## config.mk

```make
export PLATFORM = asap7
export DESIGN_NAME = alu_arbiter_flat
export DESIGN_NICKNAME = d
export VERILOG_FILES = /design/src/rtl/alu_pkg.sv /design/src/rtl/alu_arbiter_if.sv /design/src/rtl/rr_arbiter.sv /design/src/rtl/alu_arbiter.sv /design/src/flat_wrapper.sv
export SDC_FILE = /design/constraint.sdc
export NUM_CORES = 1
export LEC_CHECK = 0
export BUFFER_PORTS_ARGS = -buffer_cell BUFx4_ASAP7_75t_R
export CAP_MARGIN = 20
export CORE_AREA = 1 1 7.6 7.8
export CORNER = TC
export DETAILED_ROUTE_END_ITERATION = 10
export DIE_AREA = 0 0 8.6 8.8
export PLACE_DENSITY = 0.8
export SLEW_MARGIN = 20
export SYNTH_ARGS = -nofsm -noshare
export SYNTH_HDL_FRONTEND = slang
export SYNTH_SLANG_ARGS = --single-unit
```

## constraint.sdc

```tcl
# times in ps, capacitances in fF
create_clock -name clk -period 249 [get_ports clk]
set_clock_uncertainty 20 [all_clocks]
set_input_delay 24.9 -clock clk [delete_from_list [all_inputs] [get_ports clk]]
set_output_delay 24.9 -clock clk [all_outputs]
set_load 1 [all_outputs]
```

## src/rtl/alu_pkg.sv

```systemverilog
// Shared ALU types and widths for the arbiter slice.
// Latency: none (declarations only).
// Backpressure: not applicable.
package alu_pkg;
    localparam int OP_W   = 5;
    localparam int DATA_W = 8;

    typedef enum logic [OP_W-1:0] {
        ALU_NOP    = 5'b00000,
        ALU_PASS_B = 5'b00001,
        ALU_INC    = 5'b00100
    } alu_op_e;

    // Op is kept as raw bits so undefined codes pass through untouched.
    typedef struct packed {
        logic [OP_W-1:0]   op;
        logic [DATA_W-1:0] a;
        logic [DATA_W-1:0] b;
    } req_t;
endpackage

```

## src/rtl/alu_arbiter_if.sv

```systemverilog
// Requester-side bus: packed request lanes and per-requester response slots.
// Latency: none (wiring only).
// Backpressure: req_ready per lane, resp_ready per lane.
interface alu_arbiter_if
    import alu_pkg::*;
#(
    parameter int NUM_REQ = 2
) ();
    logic [NUM_REQ-1:0]        req_valid;
    logic [NUM_REQ-1:0]        req_ready;
    logic [NUM_REQ*OP_W-1:0]   req_op;
    logic [NUM_REQ*DATA_W-1:0] req_a;
    logic [NUM_REQ*DATA_W-1:0] req_b;
    logic [NUM_REQ-1:0]        resp_valid;
    logic [NUM_REQ-1:0]        resp_ready;
    logic [NUM_REQ*DATA_W-1:0] resp_data;

    modport master (
        output req_valid, req_op, req_a, req_b, resp_ready,
        input  req_ready, resp_valid, resp_data
    );

    modport slave (
        input  req_valid, req_op, req_a, req_b, resp_ready,
        output req_ready, resp_valid, resp_data
    );
endinterface

```

## src/rtl/rr_arbiter.sv

```systemverilog
// Rotating-priority pick: first eligible lane after last_grant wins.
// Latency: combinational.
// Backpressure: lanes not eligible are skipped; grant is one-hot or zero.
module rr_arbiter #(
    parameter int N = 2,
    localparam int IDX_W = (N > 1) ? $clog2(N) : 1
) (
    input  logic [N-1:0]     elig,
    input  logic [IDX_W-1:0] last_grant,
    output logic [N-1:0]     grant
);
    logic found;

    always_comb begin
        grant = '0;
        found = 1'b0;
        for (int k = 1; k <= N; k++) begin
            if (!found && elig[(int'(last_grant) + k) % N]) begin
                grant[(int'(last_grant) + k) % N] = 1'b1;
                found = 1'b1;
            end
        end
    end
endmodule

```

## src/rtl/alu_arbiter.sv

```systemverilog
// Shares one combinational ALU between NUM_REQ requesters, round-robin.
// Latency: 1 cycle from request accept to resp_valid.
// Backpressure: a lane with a full, non-draining response slot is not granted.
module alu_arbiter
    import alu_pkg::*;
#(
    parameter int NUM_REQ = 2,
    localparam int IDX_W = (NUM_REQ > 1) ? $clog2(NUM_REQ) : 1
) (
    input  logic              clk,
    input  logic              rst,
    alu_arbiter_if.slave      bus,
    output logic [OP_W-1:0]   alu_op,
    output logic [DATA_W-1:0] alu_src_a,
    output logic [DATA_W-1:0] alu_src_b,
    input  logic [DATA_W-1:0] alu_result
);
    logic [NUM_REQ-1:0]             elig;
    logic [NUM_REQ-1:0]             grant_raw;
    logic [NUM_REQ-1:0]             grant;
    req_t                           sel;

    logic [NUM_REQ-1:0]             resp_valid_q, resp_valid_d;
    logic [NUM_REQ-1:0][DATA_W-1:0] resp_data_q,  resp_data_d;
    logic [IDX_W-1:0]               last_grant_q, last_grant_d;

    assign elig = bus.req_valid & (~resp_valid_q | bus.resp_ready);

    rr_arbiter #(.N(NUM_REQ)) u_rr (
        .elig       (elig),
        .last_grant (last_grant_q),
        .grant      (grant_raw)
    );

    // Nothing is accepted while reset is held, so the ALU sees NOP.
    assign grant = rst ? '0 : grant_raw;

    always_comb begin
        sel = '0;
        for (int i = 0; i < NUM_REQ; i++) begin
            if (grant[i]) begin
                sel.op = bus.req_op[i*OP_W +: OP_W];
                sel.a  = bus.req_a[i*DATA_W +: DATA_W];
                sel.b  = bus.req_b[i*DATA_W +: DATA_W];
            end
        end
    end

    assign alu_op    = sel.op;
    assign alu_src_a = sel.a;
    assign alu_src_b = sel.b;

    always_comb begin
        resp_valid_d = resp_valid_q;
        resp_data_d  = resp_data_q;
        last_grant_d = last_grant_q;
        for (int i = 0; i < NUM_REQ; i++) begin
            if (grant[i]) begin
                resp_valid_d[i] = 1'b1;
                resp_data_d[i]  = alu_result;
                last_grant_d    = IDX_W'(i);
            end else if (resp_valid_q[i] && bus.resp_ready[i]) begin
                resp_valid_d[i] = 1'b0;
            end
        end
    end

    always_ff @(posedge clk) begin
        if (rst) begin
            resp_valid_q <= '0;
            resp_data_q  <= '0;
            last_grant_q <= IDX_W'(NUM_REQ - 1);
        end else begin
            resp_valid_q <= resp_valid_d;
            resp_data_q  <= resp_data_d;
            last_grant_q <= last_grant_d;
        end
    end

    assign bus.req_ready  = grant;
    assign bus.resp_valid = resp_valid_q;
    assign bus.resp_data  = resp_data_q;
endmodule

```

## src/flat_wrapper.sv

```systemverilog
// flat-port wrapper written by rule: the top's interface ports become plain ports
module alu_arbiter_flat import alu_pkg::*;
#(
    parameter int NUM_REQ = 2,
    localparam int IDX_W = (NUM_REQ > 1) ? $clog2(NUM_REQ) : 1
)
  (clk, rst, alu_op, alu_src_a, alu_src_b, alu_result, bus_req_valid, bus_req_op, bus_req_a, bus_req_b, bus_resp_ready, bus_req_ready, bus_resp_valid, bus_resp_data);
  alu_arbiter_if #(.NUM_REQ(NUM_REQ)) bus_i ();
  input  logic clk;
  input  logic rst;
  output logic [OP_W-1:0] alu_op;
  output logic [DATA_W-1:0] alu_src_a;
  output logic [DATA_W-1:0] alu_src_b;
  input  logic [DATA_W-1:0] alu_result;
  input wire logic [$bits(bus_i.req_valid)-1:0] bus_req_valid;
  input wire logic [$bits(bus_i.req_op)-1:0] bus_req_op;
  input wire logic [$bits(bus_i.req_a)-1:0] bus_req_a;
  input wire logic [$bits(bus_i.req_b)-1:0] bus_req_b;
  input wire logic [$bits(bus_i.resp_ready)-1:0] bus_resp_ready;
  output wire logic [$bits(bus_i.req_ready)-1:0] bus_req_ready;
  output wire logic [$bits(bus_i.resp_valid)-1:0] bus_resp_valid;
  output wire logic [$bits(bus_i.resp_data)-1:0] bus_resp_data;
  assign bus_i.req_valid = bus_req_valid;
  assign bus_i.req_op = bus_req_op;
  assign bus_i.req_a = bus_req_a;
  assign bus_i.req_b = bus_req_b;
  assign bus_i.resp_ready = bus_resp_ready;
  assign bus_req_ready = bus_i.req_ready;
  assign bus_resp_valid = bus_i.resp_valid;
  assign bus_resp_data = bus_i.resp_data;
  alu_arbiter #(.NUM_REQ(NUM_REQ)) u_core (.clk(clk), .rst(rst), .bus(bus_i), .alu_op(alu_op), .alu_src_a(alu_src_a), .alu_src_b(alu_src_b), .alu_result(alu_result));
endmodule
```

Word level (Yosys, flattened, before mapping)
Cells that the tools add are included.

word-level totals
  register bits after elaboration = 19
  bits in latches = 0
  bits in writable memories = 0
  ROM bits = 0
  input port bits = 56
  memories kept = 0

operators by class
  add/subtract/negate cells = 2
  multiply operators = 0
  divide/modulo/power cells = 0
  magnitude comparators = 4
  equal/unequal tests = 0
  shift-type cells = 0
  muxes and demuxes = 20
  bitwise logic cells = 6
  reductions and logical operators = 9

operators by type and width
  kind                   number
  $mux W21               2
  $mux W1                13
  $lt A2 B3 Y1 const B   2
  $mux W2                3
  $logic_and A1 B1 Y1    5
  $ge A2 B1 Y1 const B   2
  $or A2 B2 Y2           2
  $reduce_bool A2 Y1     2
  $add A1 B1 Y1 const B  2
  $and A1 B1 Y1 const A  2
  $and A2 B2 Y2          1
  $demux W1 S1           2
  $not A2 Y2             1
  $reduce_or A2 Y1       1
  $logic_not A1 Y1       1

Longest topological paths before layout
Gate-level depths: netlist of run 1.

  word-level depth = 13
  mapped depth = 6

By module
From an unflattened synthesis of run 1, not the netlist that was laid out.

second synthesis, totals
  cell total of the unflattened synthesis = 139
  area total of the unflattened synthesis = 16.519 µm²

modules (own cells, without submodules)
  module       times used  cells an instance  area each (µm²)
  alu_arbiter  1           136                16.242
  rr_arbiter   1           3                  0.277

Worst setup path before layout of run 1
No wires, ideal clock.

  path type = register -> output
  from = reg u_core.resp_valid_q[0], in the netlist u_core.bus.resp_valid[0]
  to = out alu_op[0]
  arrival = 197.7 ps
  data required time = 204.1 ps
  slack = 6.4 ps
  stages on the path, launching flop included = 6
  buffers on the path = 1
  cells stage by stage = DFFHQNx1 > OAI21x1 > OAI21x1 > NOR2x2 > BUFx3 > AO22x2

between the ends
  cells in the longest elaborated chain, start to end = 13
  elaborated cells on any way between the ends = 18
  those cells by class = 12 x mux; 4 x bitwise; 2 x reduce/logical

ends and longest elaborated chain
  element                                      RTL line            RTL
  start, declared                              alu_arbiter.sv:23   logic [NUM_REQ-1:0] resp_valid_q, resp_valid_d;
  start signal, assigned                       alu_arbiter.sv:74   resp_valid_q <= resp_valid_d;
  $not A2 Y2 *                                 alu_arbiter.sv:27   assign elig = bus.req_valid & (~resp_valid_q | bus.resp_ready);
  $or A2 B2 Y2 *                               alu_arbiter.sv:27
  $and A2 B2 Y2 *                              alu_arbiter.sv:27
  $mux W1 (not written as such) (3 in series)  rr_arbiter.sv:18    if (!found && elig[(int'(last_grant) + k) % N]) begin
  $mux W1                                      rr_arbiter.sv:18
  $logic_not A1 Y1                             rr_arbiter.sv:18
  $logic_and A1 B1 Y1                          rr_arbiter.sv:18
  $mux W2 *                                    rr_arbiter.sv:18
  $mux W2 *                                    alu_arbiter.sv:36   assign grant = rst ? '0 : grant_raw;
  $mux W21                                     alu_arbiter.sv:41   if (grant[i]) begin
  $mux W21 *                                   alu_arbiter.sv:41
  end, declared                                flat_wrapper.sv:11  output logic [OP_W-1:0] alu_op;

Every way passes the cells marked *; elsewhere a longest branch is shown, timed or not. The select of a mux whose other input is x is not followed.

Worst setup path after layout of run 1
  from = reg u_core.resp_valid_q[1], in the netlist u_core.bus.resp_valid[1]
  to = out alu_src_a[7]

between the ends
  cells in the longest elaborated chain, start to end = 13
  elaborated cells on any way between the ends = 18
  those cells by class = 12 x mux; 4 x bitwise; 2 x reduce/logical

ends and longest elaborated chain
  element                                      RTL line            RTL
  $not A2 Y2 *                                 alu_arbiter.sv:27
  $or A2 B2 Y2 *                               alu_arbiter.sv:27
  $and A2 B2 Y2 *                              alu_arbiter.sv:27
  $mux W1 (not written as such) (3 in series)  rr_arbiter.sv:18
  $mux W1                                      rr_arbiter.sv:18
  $logic_not A1 Y1                             rr_arbiter.sv:18
  $logic_and A1 B1 Y1                          rr_arbiter.sv:18
  $mux W2 *                                    rr_arbiter.sv:18
  $mux W2 *                                    alu_arbiter.sv:36
  $mux W21                                     alu_arbiter.sv:41
  $mux W21 *                                   alu_arbiter.sv:41
  end, declared                                flat_wrapper.sv:12  output logic [DATA_W-1:0] alu_src_a;

Marked as above.

==> flow_results.xml, run 1 <==
<?xml version="1.0" encoding="UTF-8"?>
<metrics>
  <group name="global_routing">
    <metric name="grt_pass1_vias" unit="">1523</metric>
    <metric name="grt_pass1_wl" unit="µm">786</metric>
    <metric name="grt_remaining_overflow" unit="">0</metric>
    <metric name="groute.usage.overall" unit="">0.0823</metric>
    <metric name="grt_start_max_net_pins" unit="">19</metric>
  </group>
  <group name="sta">
    <metric name="max_slew.worst_pin.slew" unit="ps">99.0</metric>
    <metric name="number_of_failing_setup_endpoints_in_the_final_timing_report" unit="">30</metric>
    <metric name="grt_setup_unrepaired" unit="">true</metric>
    <metric name="clock.fmax" unit="MHz">3370</metric>
    <metric name="max_slew_margin" unit="">0.691</metric>
    <metric name="fraction_of_the_cycle_the_final_worst_path_needs" unit="">1.19</metric>
    <metric name="timing.final.hold_violations" unit="">0</metric>
    <metric name="final.setup.worst_slack" unit="ps">-47.5</metric>
    <metric name="total_count_of_max_transition_violations_in_the_final_report" unit="">0</metric>
    <metric name="timing.final.crit_period" unit="ps">297</metric>
  </group>
  <group name="drt">
    <metric name="num_vias" unit="">1694</metric>
    <metric name="detailedRoute.firstIterationViolations" unit="">11</metric>
    <metric name="antenna_left" unit="">0</metric>
    <metric name="drt-total-wl" unit="µm">513</metric>
    <metric name="m4_wl_post_dr" unit="µm">92</metric>
    <metric name="maxUsedRoutingLayer" unit="">M5</metric>
    <metric name="detail_route.first_pass.iterations" unit="">3</metric>
    <metric name="wl_m2" unit="µm">209</metric>
    <metric name="wl_m3" unit="µm">194</metric>
    <metric name="detail_route.wl_per_cell" unit="µm">1.81</metric>
    <metric name="viasPerCell" unit="">5.96</metric>
    <metric name="drt_drc_violations_left" unit="">0</metric>
  </group>
  <group name="synth">
    <metric name="synth_top_cell_area_share" unit="">0.359</metric>
    <metric name="synth_top_cells_by_area" unit="">DFFHQNx1_ASAP7_75t_R 36%, AO22x2_ASAP7_75t_R 18%, OA211x2_ASAP7_75t_R 11%</metric>
    <metric name="post_synth_num_cell_types" unit="">18</metric>
    <metric name="yosys.area.top_type" unit="">DFFHQNx1_ASAP7_75t_R</metric>
    <metric name="synth.avg_cell_area" unit="µm²">0.132</metric>
    <metric name="seq_area_frac_synth" unit="">0.359</metric>
    <metric name="synth.yosys.warnings" unit="">1</metric>
    <metric name="synth_cells" unit="">117</metric>
    <metric name="synth.net_count" unit="">173</metric>
    <metric name="syn-cell-area" unit="µm²">15.4</metric>
    <metric name="synth-seq-cells" unit="">19</metric>
  </group>
  <group name="power">
    <metric name="irDropWorstVdd" unit="mV">2.27</metric>
    <metric name="power.leakage" unit="nW">30.6</metric>
    <metric name="cellPowerDensity" unit="nW/µm²">9310</metric>
  </group>
  <group name="worst_hold_path">
    <metric name="timing.hold.worst_endpoint" unit="">u_core.bus.resp_valid[1]</metric>
    <metric name="worstHoldStart" unit="">bus_resp_ready[1]</metric>
    <metric name="worst_hold_path.num_cells" unit="">4</metric>
    <metric name="min-delay-path-class" unit="">input port to register</metric>
  </group>
  <group name="clocking">
    <metric name="clkTransAtPathRegs" unit="ps">34</metric>
    <metric name="clockRootBuffer" unit="">BUFx2_ASAP7_75t_R</metric>
    <metric name="tritoncts_clock_tree" unit="">done</metric>
    <metric name="numCtsBuffers" unit="">3</metric>
    <metric name="clk_latency_worst_skew_pair" unit="ps">46</metric>
    <metric name="cts.sinks" unit="">19</metric>
    <metric name="clockBufferDepth" unit="">2</metric>
    <metric name="cts.htree.levels" unit="">1</metric>
  </group>
  <group name="floorplanning">
    <metric name="core" unit="µm²">42.3</metric>
    <metric name="floorplan.die.height" unit="µm">8.80</metric>
    <metric name="initial_core_util" unit="">0.365</metric>
    <metric name="placement_rows" unit="">24</metric>
    <metric name="die_width" unit="µm">8.60</metric>
    <metric name="die_area" unit="µm²">75.7</metric>
    <metric name="top_level_ports" unit="">97</metric>
  </group>
  <group name="layout">
    <metric name="area_used_by_multi_input_combinational_logic" unit="µm²">8.76</metric>
    <metric name="regArea" unit="µm²">5.54</metric>
    <metric name="mostFrequentLayoutCells" unit="">74 x BUFx4_ASAP7_75t_R, 22 x BUFx6f_ASAP7_75t_R, 21 x INVx1_ASAP7_75t_R</metric>
    <metric name="diodes" unit="">0</metric>
    <metric name="fillerInstances" unit="">181</metric>
    <metric name="layout.nets" unit="">293</metric>
    <metric name="fin_cells" unit="">284</metric>
    <metric name="drive_above_1_share" unit="">0.720</metric>
    <metric name="mostFrequentLayoutCell" unit="">BUFx4_ASAP7_75t_R</metric>
    <metric name="layout-area-overhead-vs-synth" unit="%">90.9</metric>
  </group>
  <group name="place">
    <metric name="port_buffers" unit="">96</metric>
    <metric name="dpl_worst_slack" unit="ps">-7.84</metric>
    <metric name="dp.final_hpwl" unit="µm">363</metric>
    <metric name="place.gp.congestion" unit="">0.562</metric>
    <metric name="dpl.cell_count" unit="">258</metric>
  </group>
  <group name="critical_path">
    <metric name="ff2ff_setup_slack" unit="ps">-9</metric>
    <metric name="crit-reg2reg-capture" unit="">u_core.bus.resp_data[3]</metric>
    <metric name="cpPeakStageDelay" unit="ps">60</metric>
    <metric name="cp_data_arrival_time" unit="ps">252</metric>
    <metric name="worst-r2r-cell-count" unit="">5</metric>
    <metric name="startpoint_type" unit="">register</metric>
    <metric name="crit_fanout" unit="">5</metric>
    <metric name="cell_by_cell_listing_of_the_critical_path" unit="">OA21x2, AO21x2, NOR2x2, AO22x2, BUFx6f</metric>
    <metric name="required" unit="ps">204</metric>
    <metric name="timing.critical_path.slowest_stage_cell" unit="">DFFHQNx1_ASAP7_75t_R</metric>
    <metric name="rr_startpoint" unit="">u_core.bus.resp_valid[1]</metric>
    <metric name="timing_worst_setup_path_type" unit="">register to output port</metric>
    <metric name="critPathCaptureType" unit="">output port</metric>
  </group>
  <group name="status">
    <metric name="run_status" unit="">finished with violations</metric>
    <metric name="violated_checks" unit="">negative setup slack</metric>
  </group>
  <group name="job">
    <metric name="max_cap_viol_count" unit="">0</metric>
  </group>
</metrics>
[cell type report]
class / count / share of cell area
Sequential cell: 19 / 0.188
Clock buffer: 4 / 0.0143
Tap cell: 48 / 0.0475
Multi-Input combinational cell: 75 / 0.297
Timing Repair Buffer: 117 / 0.422
Inverter: 21 / 0.0312
[layer usage]
layer | vias up | GRT usage
M4 | 21 | 0.0525
M7 | - | 0
M1 | 649 | -
M3 | 161 | 0.135
M5 | 0 | 0.0259
M6 | 0 | 0
M2 | 863 | 0.192
[sequential cells by signal, summed over array words and instances, names as in the netlist]
register,flops
u_core.bus.resp_valid,2
u_core.bus.resp_data,16
u_core.last_grant_q,1
[how the worst max path moves through the flow]
stage	from	to	slack, ps	cells past startpoint
after floorplan	u_core.bus.resp_valid[0]	alu_op[0]	6	5
after detailed placement	u_core.bus.resp_valid[1]	alu_src_b[4]	-8	5
after CTS	u_core.bus.resp_valid[1]	alu_src_b[4]	-49	5
after global placement	u_core.bus.resp_valid[1]	alu_src_b[4]	-6	5
after global routing	u_core.bus.resp_valid[1]	alu_src_b[1]	-57	5
final	u_core.bus.resp_valid[1]	alu_src_a[7]	-48	5
[where the power goes]
group | internal [mW] | switching (mW)
Clock | 0.0292 | 0.0275
Sequential | 0.0993 | 0.00533
Combinational | 0.0737 | 0.0393
[logic make-up (layout without fill, tap and decap cells)]
logic type      count (synthesis)  in the layout  synth area share
flops                          19             19             0.359
simple gates                   23             29             0.138
buf+inv                        29            142             0.125
compound gates                 46             46             0.379
[critical path: cells and delay by family, from the launching register on]
family / cells / cell delay [ps]
AOI/OAI and AO/OA: 3 / 102
buffers and inverters: 1 / 17
DFF: 1 / 60
and+or+nand+nor: 1 / 24
[stage by stage]
step / setup TNS, ps / area (µm²) / hold slack, ps / total power, mW / util
2_1_floorplan: 0 / 15.4 / 10.6 / 0.153 / -
3_3_place_gp: -95.4 / 26.1 / 41.7 / 0.204 / 0.616
3_5_place_dp: -137 / 26.1 / 41.8 / 0.204 / 0.616
4_1_cts: -1004 / 29.2 / 0.524 / 0.274 / 0.690
5_1_grt: -1302 / 29.5 / 4.01 / 0.284 / 0.696
6_report: -1054 / 29.5 / 5.08 / 0.274 / 0.696
[cells in the mapped netlist]
cell	count
AND2x2_ASAP7_75t_R	2
AND3x1_ASAP7_75t_R	1
AO21x1_ASAP7_75t_R	2
AO22x1_ASAP7_75t_R	3
AO22x2_ASAP7_75t_R	19
BUFx2_ASAP7_75t_R	1
BUFx3_ASAP7_75t_R	1
BUFx4f_ASAP7_75t_R	1
BUFx6f_ASAP7_75t_R	5
DFFHQNx1_ASAP7_75t_R	19
INVx1_ASAP7_75t_R	21
NAND2x1_ASAP7_75t_R	16
NOR2x1_ASAP7_75t_R	1
NOR2x2_ASAP7_75t_R	2
OA211x2_ASAP7_75t_R	15
OA21x2_ASAP7_75t_R	4
OAI21x1_ASAP7_75t_R	3
OR2x2_ASAP7_75t_R	1
[what timing repair did]
item / in CTS / in global routing
gates cloned: 6 / 0
setup buffers: 2 / 1
hold buffers: 11 / 2
endpoints found under the setup margin: 23 / 31
gates resized for setup: 48 / 1
hold endpoints to repair: 18 / 2
pin swaps: 29 / 15
(Power assumes the default switching activity.)
==> run 2: changes to the inputs <==
clock period = 380 ps   (was 249 ps; I/O delays follow)
==> flow_results.xml, run 2 (same netlist as run 1, synthesis figures left out) <==
<?xml version="1.0" encoding="UTF-8"?>
<metrics>
  <group name="clocking">
    <metric name="cts.htree.levels" unit="">1</metric>
    <metric name="clkTransAtPathRegs" unit="ps">32</metric>
    <metric name="numCtsBuffers" unit="">3</metric>
    <metric name="post_cts_resize_count" unit="">0</metric>
    <metric name="clockBufferDepth" unit="">2</metric>
    <metric name="clockRootBuffer" unit="">BUFx2_ASAP7_75t_R</metric>
    <metric name="postCtsHoldBufs" unit="">1</metric>
    <metric name="cts.sinks" unit="">19</metric>
    <metric name="tritoncts_clock_tree" unit="">done</metric>
    <metric name="post_cts.repair.setup_buffers" unit="">0</metric>
    <metric name="clk_latency_worst_skew_pair" unit="ps">46</metric>
  </group>
  <group name="sta">
    <metric name="max_slew_margin" unit="">0.698</metric>
    <metric name="total_count_of_max_transition_violations_in_the_final_report" unit="">0</metric>
    <metric name="timing.final.crit_period" unit="ps">336</metric>
    <metric name="max_slew.worst_pin.slew" unit="ps">96.7</metric>
    <metric name="grt_setup_unrepaired" unit="">false</metric>
    <metric name="clock.fmax" unit="MHz">2980</metric>
    <metric name="timing.final.hold_violations" unit="">0</metric>
    <metric name="fraction_of_the_cycle_the_final_worst_path_needs" unit="">0.883</metric>
    <metric name="number_of_failing_setup_endpoints_in_the_final_timing_report" unit="">0</metric>
    <metric name="finalSetupTns" unit="ps">0</metric>
  </group>
  <group name="layout">
    <metric name="regArea" unit="µm²">5.54</metric>
    <metric name="fin_cells" unit="">260</metric>
    <metric name="layout-area-overhead-vs-synth" unit="%">69.5</metric>
    <metric name="area_used_by_multi_input_combinational_logic" unit="µm²">7.98</metric>
    <metric name="mostFrequentLayoutCell" unit="">BUFx4_ASAP7_75t_R</metric>
    <metric name="largest_register_ff_count" unit="">16</metric>
    <metric name="fillerInstances" unit="">237</metric>
    <metric name="drive_above_1_share" unit="">0.689</metric>
    <metric name="diodes" unit="">0</metric>
    <metric name="layout.nets" unit="">269</metric>
    <metric name="mostFrequentLayoutCells" unit="">96 x BUFx4_ASAP7_75t_R, 21 x INVx1_ASAP7_75t_R, 19 x AO22x2_ASAP7_75t_R, 19 x DFFHQNx1_ASAP7_75t_R, 16 x NAND2x1_ASAP7_75t_R</metric>
  </group>
  <group name="critical_path">
    <metric name="worst_path_dominant_cell_family" unit="">compound AO/OA/AOI/OAI gates</metric>
    <metric name="required" unit="ps">322</metric>
    <metric name="cpPeakStageDelay" unit="ps">65</metric>
    <metric name="crit_fanout" unit="">22</metric>
    <metric name="cp_data_arrival_time" unit="ps">278</metric>
    <metric name="cp_num_buf_inv" unit="">1</metric>
    <metric name="timing.critical_path.slowest_stage_cell" unit="">DFFHQNx1_ASAP7_75t_R</metric>
    <metric name="startpoint_type" unit="">register</metric>
    <metric name="critPathCaptureType" unit="">output port</metric>
    <metric name="cell_by_cell_listing_of_the_critical_path" unit="">OA21x2, AO21x1, NOR2x2, AO22x2, BUFx4</metric>
    <metric name="timing_worst_setup_path_type" unit="">register to output port</metric>
  </group>
  <group name="status">
    <metric name="run_status" unit="">finished, final reports clean</metric>
  </group>
  <group name="power">
    <metric name="irDropWorstVdd" unit="mV">1.34</metric>
    <metric name="power.leakage" unit="nW">25.4</metric>
    <metric name="cellPowerDensity" unit="nW/µm²">6060</metric>
    <metric name="p_total" unit="mW">0.159</metric>
  </group>
  <group name="global_routing">
    <metric name="grt_remaining_overflow" unit="">0</metric>
    <metric name="grt_pass1_vias" unit="">1319</metric>
    <metric name="global_route.usage.m3" unit="">0.100</metric>
    <metric name="globalRoutem4Util" unit="">0.0424</metric>
    <metric name="groute.usage.overall" unit="">0.0710</metric>
    <metric name="grt_pass1_wl" unit="µm">677</metric>
    <metric name="m2_usage" unit="">0.185</metric>
    <metric name="grt-busiest-layer" unit="">M2</metric>
    <metric name="grt_start_max_net_pins" unit="">23</metric>
  </group>
  <group name="floorplanning">
    <metric name="die_area" unit="µm²">75.7</metric>
    <metric name="initial_core_util" unit="">0.365</metric>
    <metric name="placement_rows" unit="">24</metric>
    <metric name="die_width" unit="µm">8.60</metric>
    <metric name="floorplan.die.height" unit="µm">8.80</metric>
    <metric name="top_level_ports" unit="">97</metric>
    <metric name="core" unit="µm²">42.3</metric>
  </group>
  <group name="drt">
    <metric name="detail_route.first_pass.iterations" unit="">4</metric>
    <metric name="detail_route.wl_per_cell" unit="µm">1.72</metric>
    <metric name="viasPerCell" unit="">5.70</metric>
    <metric name="antenna_left" unit="">0</metric>
    <metric name="drt-total-wl" unit="µm">448</metric>
    <metric name="detailedRoute.firstIterationViolations" unit="">25</metric>
    <metric name="num_vias" unit="">1481</metric>
    <metric name="drt_drc_violations_left" unit="">0</metric>
  </group>
  <group name="worst_hold_path">
    <metric name="min-delay-path-class" unit="">input port to register</metric>
  </group>
  <group name="job">
    <metric name="max_cap_viol_count" unit="">0</metric>
  </group>
  <group name="place">
    <metric name="dp.final_hpwl" unit="µm">365</metric>
    <metric name="dpl.cell_count" unit="">255</metric>
    <metric name="place.gp.congestion" unit="">0.560</metric>
    <metric name="port_buffers" unit="">96</metric>
  </group>
</metrics>
run 2: cell count changes in the layout (fill, tap and decap cells not counted), sizes merged:
cell and delta:
BUF -18, NOR2 -6
run 2: final cells by class:
cell class | instances | area share
repair buffers | 99 | 0.384
multi-input cells | 69 | 0.305
flip-flops and latches | 19 | 0.212
well taps | 48 | 0.0535
inverters | 21 | 0.0351
clock buffers | 4 | 0.0111
run 2: path summary, 6_finish.rpt:
path	start	endpoint	slack [ps]	cells past startpoint
max reg2reg	u_core.bus.resp_valid[1]	u_core.bus.resp_data[1]	134	5
min	bus_resp_ready[0]	u_core.bus.resp_valid[0]	6	3
max	u_core.bus.resp_valid[1]	alu_src_b[4]	44	5
min reg2reg	u_core.last_grant_q	u_core.last_grant_q	60	2
run 2: worst min-delay path: stages:
cell                delay [ps]
BUFx4_ASAP7_75t_R           20
NOR2x1_ASAP7_75t_R           9
OA21x2_ASAP7_75t_R          23
run 2: metrics by stage:
stage | setup slack, ps | hold slack, ps | utilization | instance area (µm²)
2_1_floorplan | 124 | 23.7 | - | 15.4
3_3_place_gp | 98.5 | 55.2 | 0.610 | 25.8
3_5_place_dp | 98.0 | 55.0 | 0.610 | 25.8
4_1_cts | 43.2 | 4.61 | 0.618 | 26.2
5_1_grt | 31.0 | 2.44 | 0.618 | 26.2
6_report | 44.3 | 5.82 | 0.618 | 26.2
run 2: metal layers:
| layer | wire (µm) | share of wire | vias to the layer above |
|---|---|---|---|
| M1 | - | - | 595 |
| M2 | 199 | 0.44 | 744 |
| M3 | 158 | 0.35 | 121 |
| M4 | 72 | 0.16 | 21 |
| M5 | 17 | 0.038 | 0 |
| M6 | 0 | 0 | 0 |
| M7 | 0 | 0 | - |
run 2: power breakdown:
group	internal [mW]	total [mW]	switching, mW
sequential	0.0651	0.0689	0.00379
clock	0.0108	0.0286	0.0178
combinational	0.0407	0.0611	0.0204
total	0.117	0.159	0.0420
==> run 3: changes to the inputs <==
PLACE_DENSITY = 0.83   (was 0.8)
clock period = 300 ps   (was 380 ps; I/O delays follow)
==> flow_results.xml, run 3 (same netlist as run 1, synthesis figures left out) <==
<?xml version="1.0" encoding="UTF-8"?>
<metrics>
  <group name="critical_path">
    <metric name="crit_fanout" unit="">6</metric>
    <metric name="startpoint_type" unit="">register</metric>
    <metric name="cpPeakStageDelay" unit="ps">60</metric>
    <metric name="worst_path_dominant_cell_family" unit="">compound AO/OA/AOI/OAI gates</metric>
    <metric name="timing_worst_setup_path_type" unit="">register to output port</metric>
    <metric name="required" unit="ps">250</metric>
    <metric name="critPathCaptureType" unit="">output port</metric>
    <metric name="timing.critical_path.slowest_stage_cell" unit="">DFFHQNx1_ASAP7_75t_R</metric>
    <metric name="cp_num_buf_inv" unit="">1</metric>
    <metric name="cp_data_arrival_time" unit="ps">252</metric>
    <metric name="cell_by_cell_listing_of_the_critical_path" unit="">OA21x2, AO21x2, NOR2x2, AO22x2, BUFx6f</metric>
  </group>
  <group name="layout">
    <metric name="layout.nets" unit="">286</metric>
    <metric name="layout-area-overhead-vs-synth" unit="%">86.5</metric>
    <metric name="diodes" unit="">0</metric>
    <metric name="mostFrequentLayoutCell" unit="">BUFx4_ASAP7_75t_R</metric>
    <metric name="final_design_area_no_fill" unit="µm²">28.8</metric>
    <metric name="fillerInstances" unit="">208</metric>
    <metric name="mostFrequentLayoutCells" unit="">75 x BUFx4_ASAP7_75t_R, 22 x BUFx6f_ASAP7_75t_R, 21 x INVx1_ASAP7_75t_R, 21 x AO22x2_ASAP7_75t_R, 19 x DFFHQNx1_ASAP7_75t_R</metric>
    <metric name="largest_register_ff_count" unit="">16</metric>
    <metric name="fin_cells" unit="">277</metric>
    <metric name="drive_above_1_share" unit="">0.716</metric>
    <metric name="layout.core_utilization" unit="">0.680</metric>
  </group>
  <group name="place">
    <metric name="dpl.cell_count" unit="">255</metric>
    <metric name="placedInstanceArea" unit="µm²">25.8</metric>
    <metric name="port_buffers" unit="">96</metric>
    <metric name="place.gp.congestion" unit="">0.586</metric>
    <metric name="dp.final_hpwl" unit="µm">365</metric>
  </group>
  <group name="sta">
    <metric name="final.setup.worst_slack" unit="ps">-1.72</metric>
    <metric name="timing.final.crit_period" unit="ps">302</metric>
    <metric name="total_count_of_max_transition_violations_in_the_final_report" unit="">0</metric>
    <metric name="whs" unit="ps">3.66</metric>
    <metric name="clock.fmax" unit="MHz">3310</metric>
    <metric name="finalSetupTns" unit="ps">-10.6</metric>
    <metric name="number_of_failing_setup_endpoints_in_the_final_timing_report" unit="">15</metric>
    <metric name="max_slew.worst_pin.slew" unit="ps">98.0</metric>
    <metric name="timing.final.hold_violations" unit="">0</metric>
    <metric name="fraction_of_the_cycle_the_final_worst_path_needs" unit="">1.01</metric>
    <metric name="max_slew_margin" unit="">0.694</metric>
    <metric name="grt_setup_unrepaired" unit="">true</metric>
  </group>
  <group name="job">
    <metric name="max_cap_viol_count" unit="">0</metric>
  </group>
  <group name="clocking">
    <metric name="clk_latency_worst_skew_pair" unit="ps">46</metric>
    <metric name="cts.sinks" unit="">19</metric>
    <metric name="tritoncts_clock_tree" unit="">done</metric>
    <metric name="clockBufferDepth" unit="">2</metric>
    <metric name="numCtsBuffers" unit="">3</metric>
    <metric name="clockRootBuffer" unit="">BUFx2_ASAP7_75t_R</metric>
    <metric name="clkTransAtPathRegs" unit="ps">33</metric>
    <metric name="cts.htree.levels" unit="">1</metric>
  </group>
  <group name="floorplanning">
    <metric name="top_level_ports" unit="">97</metric>
    <metric name="floorplan.die.height" unit="µm">8.80</metric>
    <metric name="die_area" unit="µm²">75.7</metric>
    <metric name="core" unit="µm²">42.3</metric>
    <metric name="die_width" unit="µm">8.60</metric>
    <metric name="initial_core_util" unit="">0.365</metric>
    <metric name="placement_rows" unit="">24</metric>
  </group>
  <group name="power">
    <metric name="power.leakage" unit="nW">29.7</metric>
    <metric name="swShare" unit="">0.275</metric>
    <metric name="power_frac_clock" unit="">0.169</metric>
    <metric name="power.sequential.fraction" unit="">0.406</metric>
    <metric name="irDropWorstVdd" unit="mV">1.65</metric>
    <metric name="share_of_power_burned_in_combinational_logic" unit="">0.425</metric>
    <metric name="internal-power" unit="mW">0.156</metric>
    <metric name="p_sw" unit="mW">0.0589</metric>
    <metric name="cellPowerDensity" unit="nW/µm²">7450</metric>
  </group>
  <group name="global_routing">
    <metric name="grt_pass1_vias" unit="">1561</metric>
    <metric name="grt_remaining_overflow" unit="">0</metric>
    <metric name="grt_start_max_net_pins" unit="">19</metric>
    <metric name="grt_pass1_wl" unit="µm">795</metric>
    <metric name="groute.usage.overall" unit="">0.0840</metric>
  </group>
  <group name="drt">
    <metric name="detailedRoute.firstIterationViolations" unit="">32</metric>
    <metric name="viasPerCell" unit="">5.81</metric>
    <metric name="detail_route.wl_per_cell" unit="µm">1.87</metric>
    <metric name="drt-total-wl" unit="µm">517</metric>
    <metric name="detail_route.first_pass.iterations" unit="">3</metric>
    <metric name="antenna_left" unit="">0</metric>
    <metric name="drt_drc_violations_left" unit="">0</metric>
    <metric name="num_vias" unit="">1608</metric>
  </group>
  <group name="status">
    <metric name="violated_checks" unit="">negative setup slack</metric>
    <metric name="run_status" unit="">finished with violations</metric>
  </group>
  <group name="worst_hold_path">
    <metric name="min-delay-path-class" unit="">input port to register</metric>
  </group>
</metrics>
run 3: through the flow:
step	total power, mW	worst slack, ps
after global placement	0.168	31.4
after global routing	0.222	-9.88
after CTS	0.211	-5.01
after floorplan	0.127	52.3
final	0.215	-1.72
after detailed placement	0.168	28.1
run 3: power groups by stage:
stage          combinational [mW]  clock (mW)  sequential (mW)
3_3_place_gp               0.0773           0           0.0906
4_1_cts                    0.0876      0.0367           0.0872
5_1_grt                    0.0950      0.0393           0.0876
2_1_floorplan              0.0369           0           0.0900
3_5_place_dp               0.0777           0           0.0905
6_report                   0.0912      0.0362           0.0872
run 3: cell type report:
class / count / area, µm² / share of cell area
clock buffer: 4 / 0.292 / 0.0101
multi-input combinational: 75 / 8.78 / 0.305
timing repair buffer: 110 / 11.9 / 0.412
sequential: 19 / 5.54 / 0.192
inverter: 21 / 0.919 / 0.0319
tap: 48 / 1.40 / 0.0486
run 3: final timing paths:
check	startpoint	endpoint	slack [ps]	cells after the start
worst max register to register	u_core.bus.resp_valid[1]	u_core.bus.resp_data[5]	44	5
worst min-delay path	rst	u_core.last_grant_q	4	2
worst max-delay path	u_core.bus.resp_valid[1]	alu_src_a[4]	-2	5
worst min register to register	u_core.last_grant_q	u_core.last_grant_q	61	2
run 3: routing by layer:
| layer | global-route usage | up-vias | wire length (µm) |
|---|---|---|---|
| M5 | 0.0236 | 0 | 12 |
| M7 | 0 | - | 0 |
| M2 | 0.193 | 821 | 218 |
| M3 | 0.147 | 137 | 205 |
| M4 | 0.0472 | 15 | 80 |
| M1 | - | 635 | - |
| M6 | 0 | 0 | 0 |
run 3: what timing repair did:
item,4_1_cts,5_1_grt
setup buffers,3,0
setup endpoints to repair,22,21
gates resized for setup,32,17
cloned,6,0
pin swaps,29,18
hold buffers,7,2
endpoints found under the hold margin,10,4
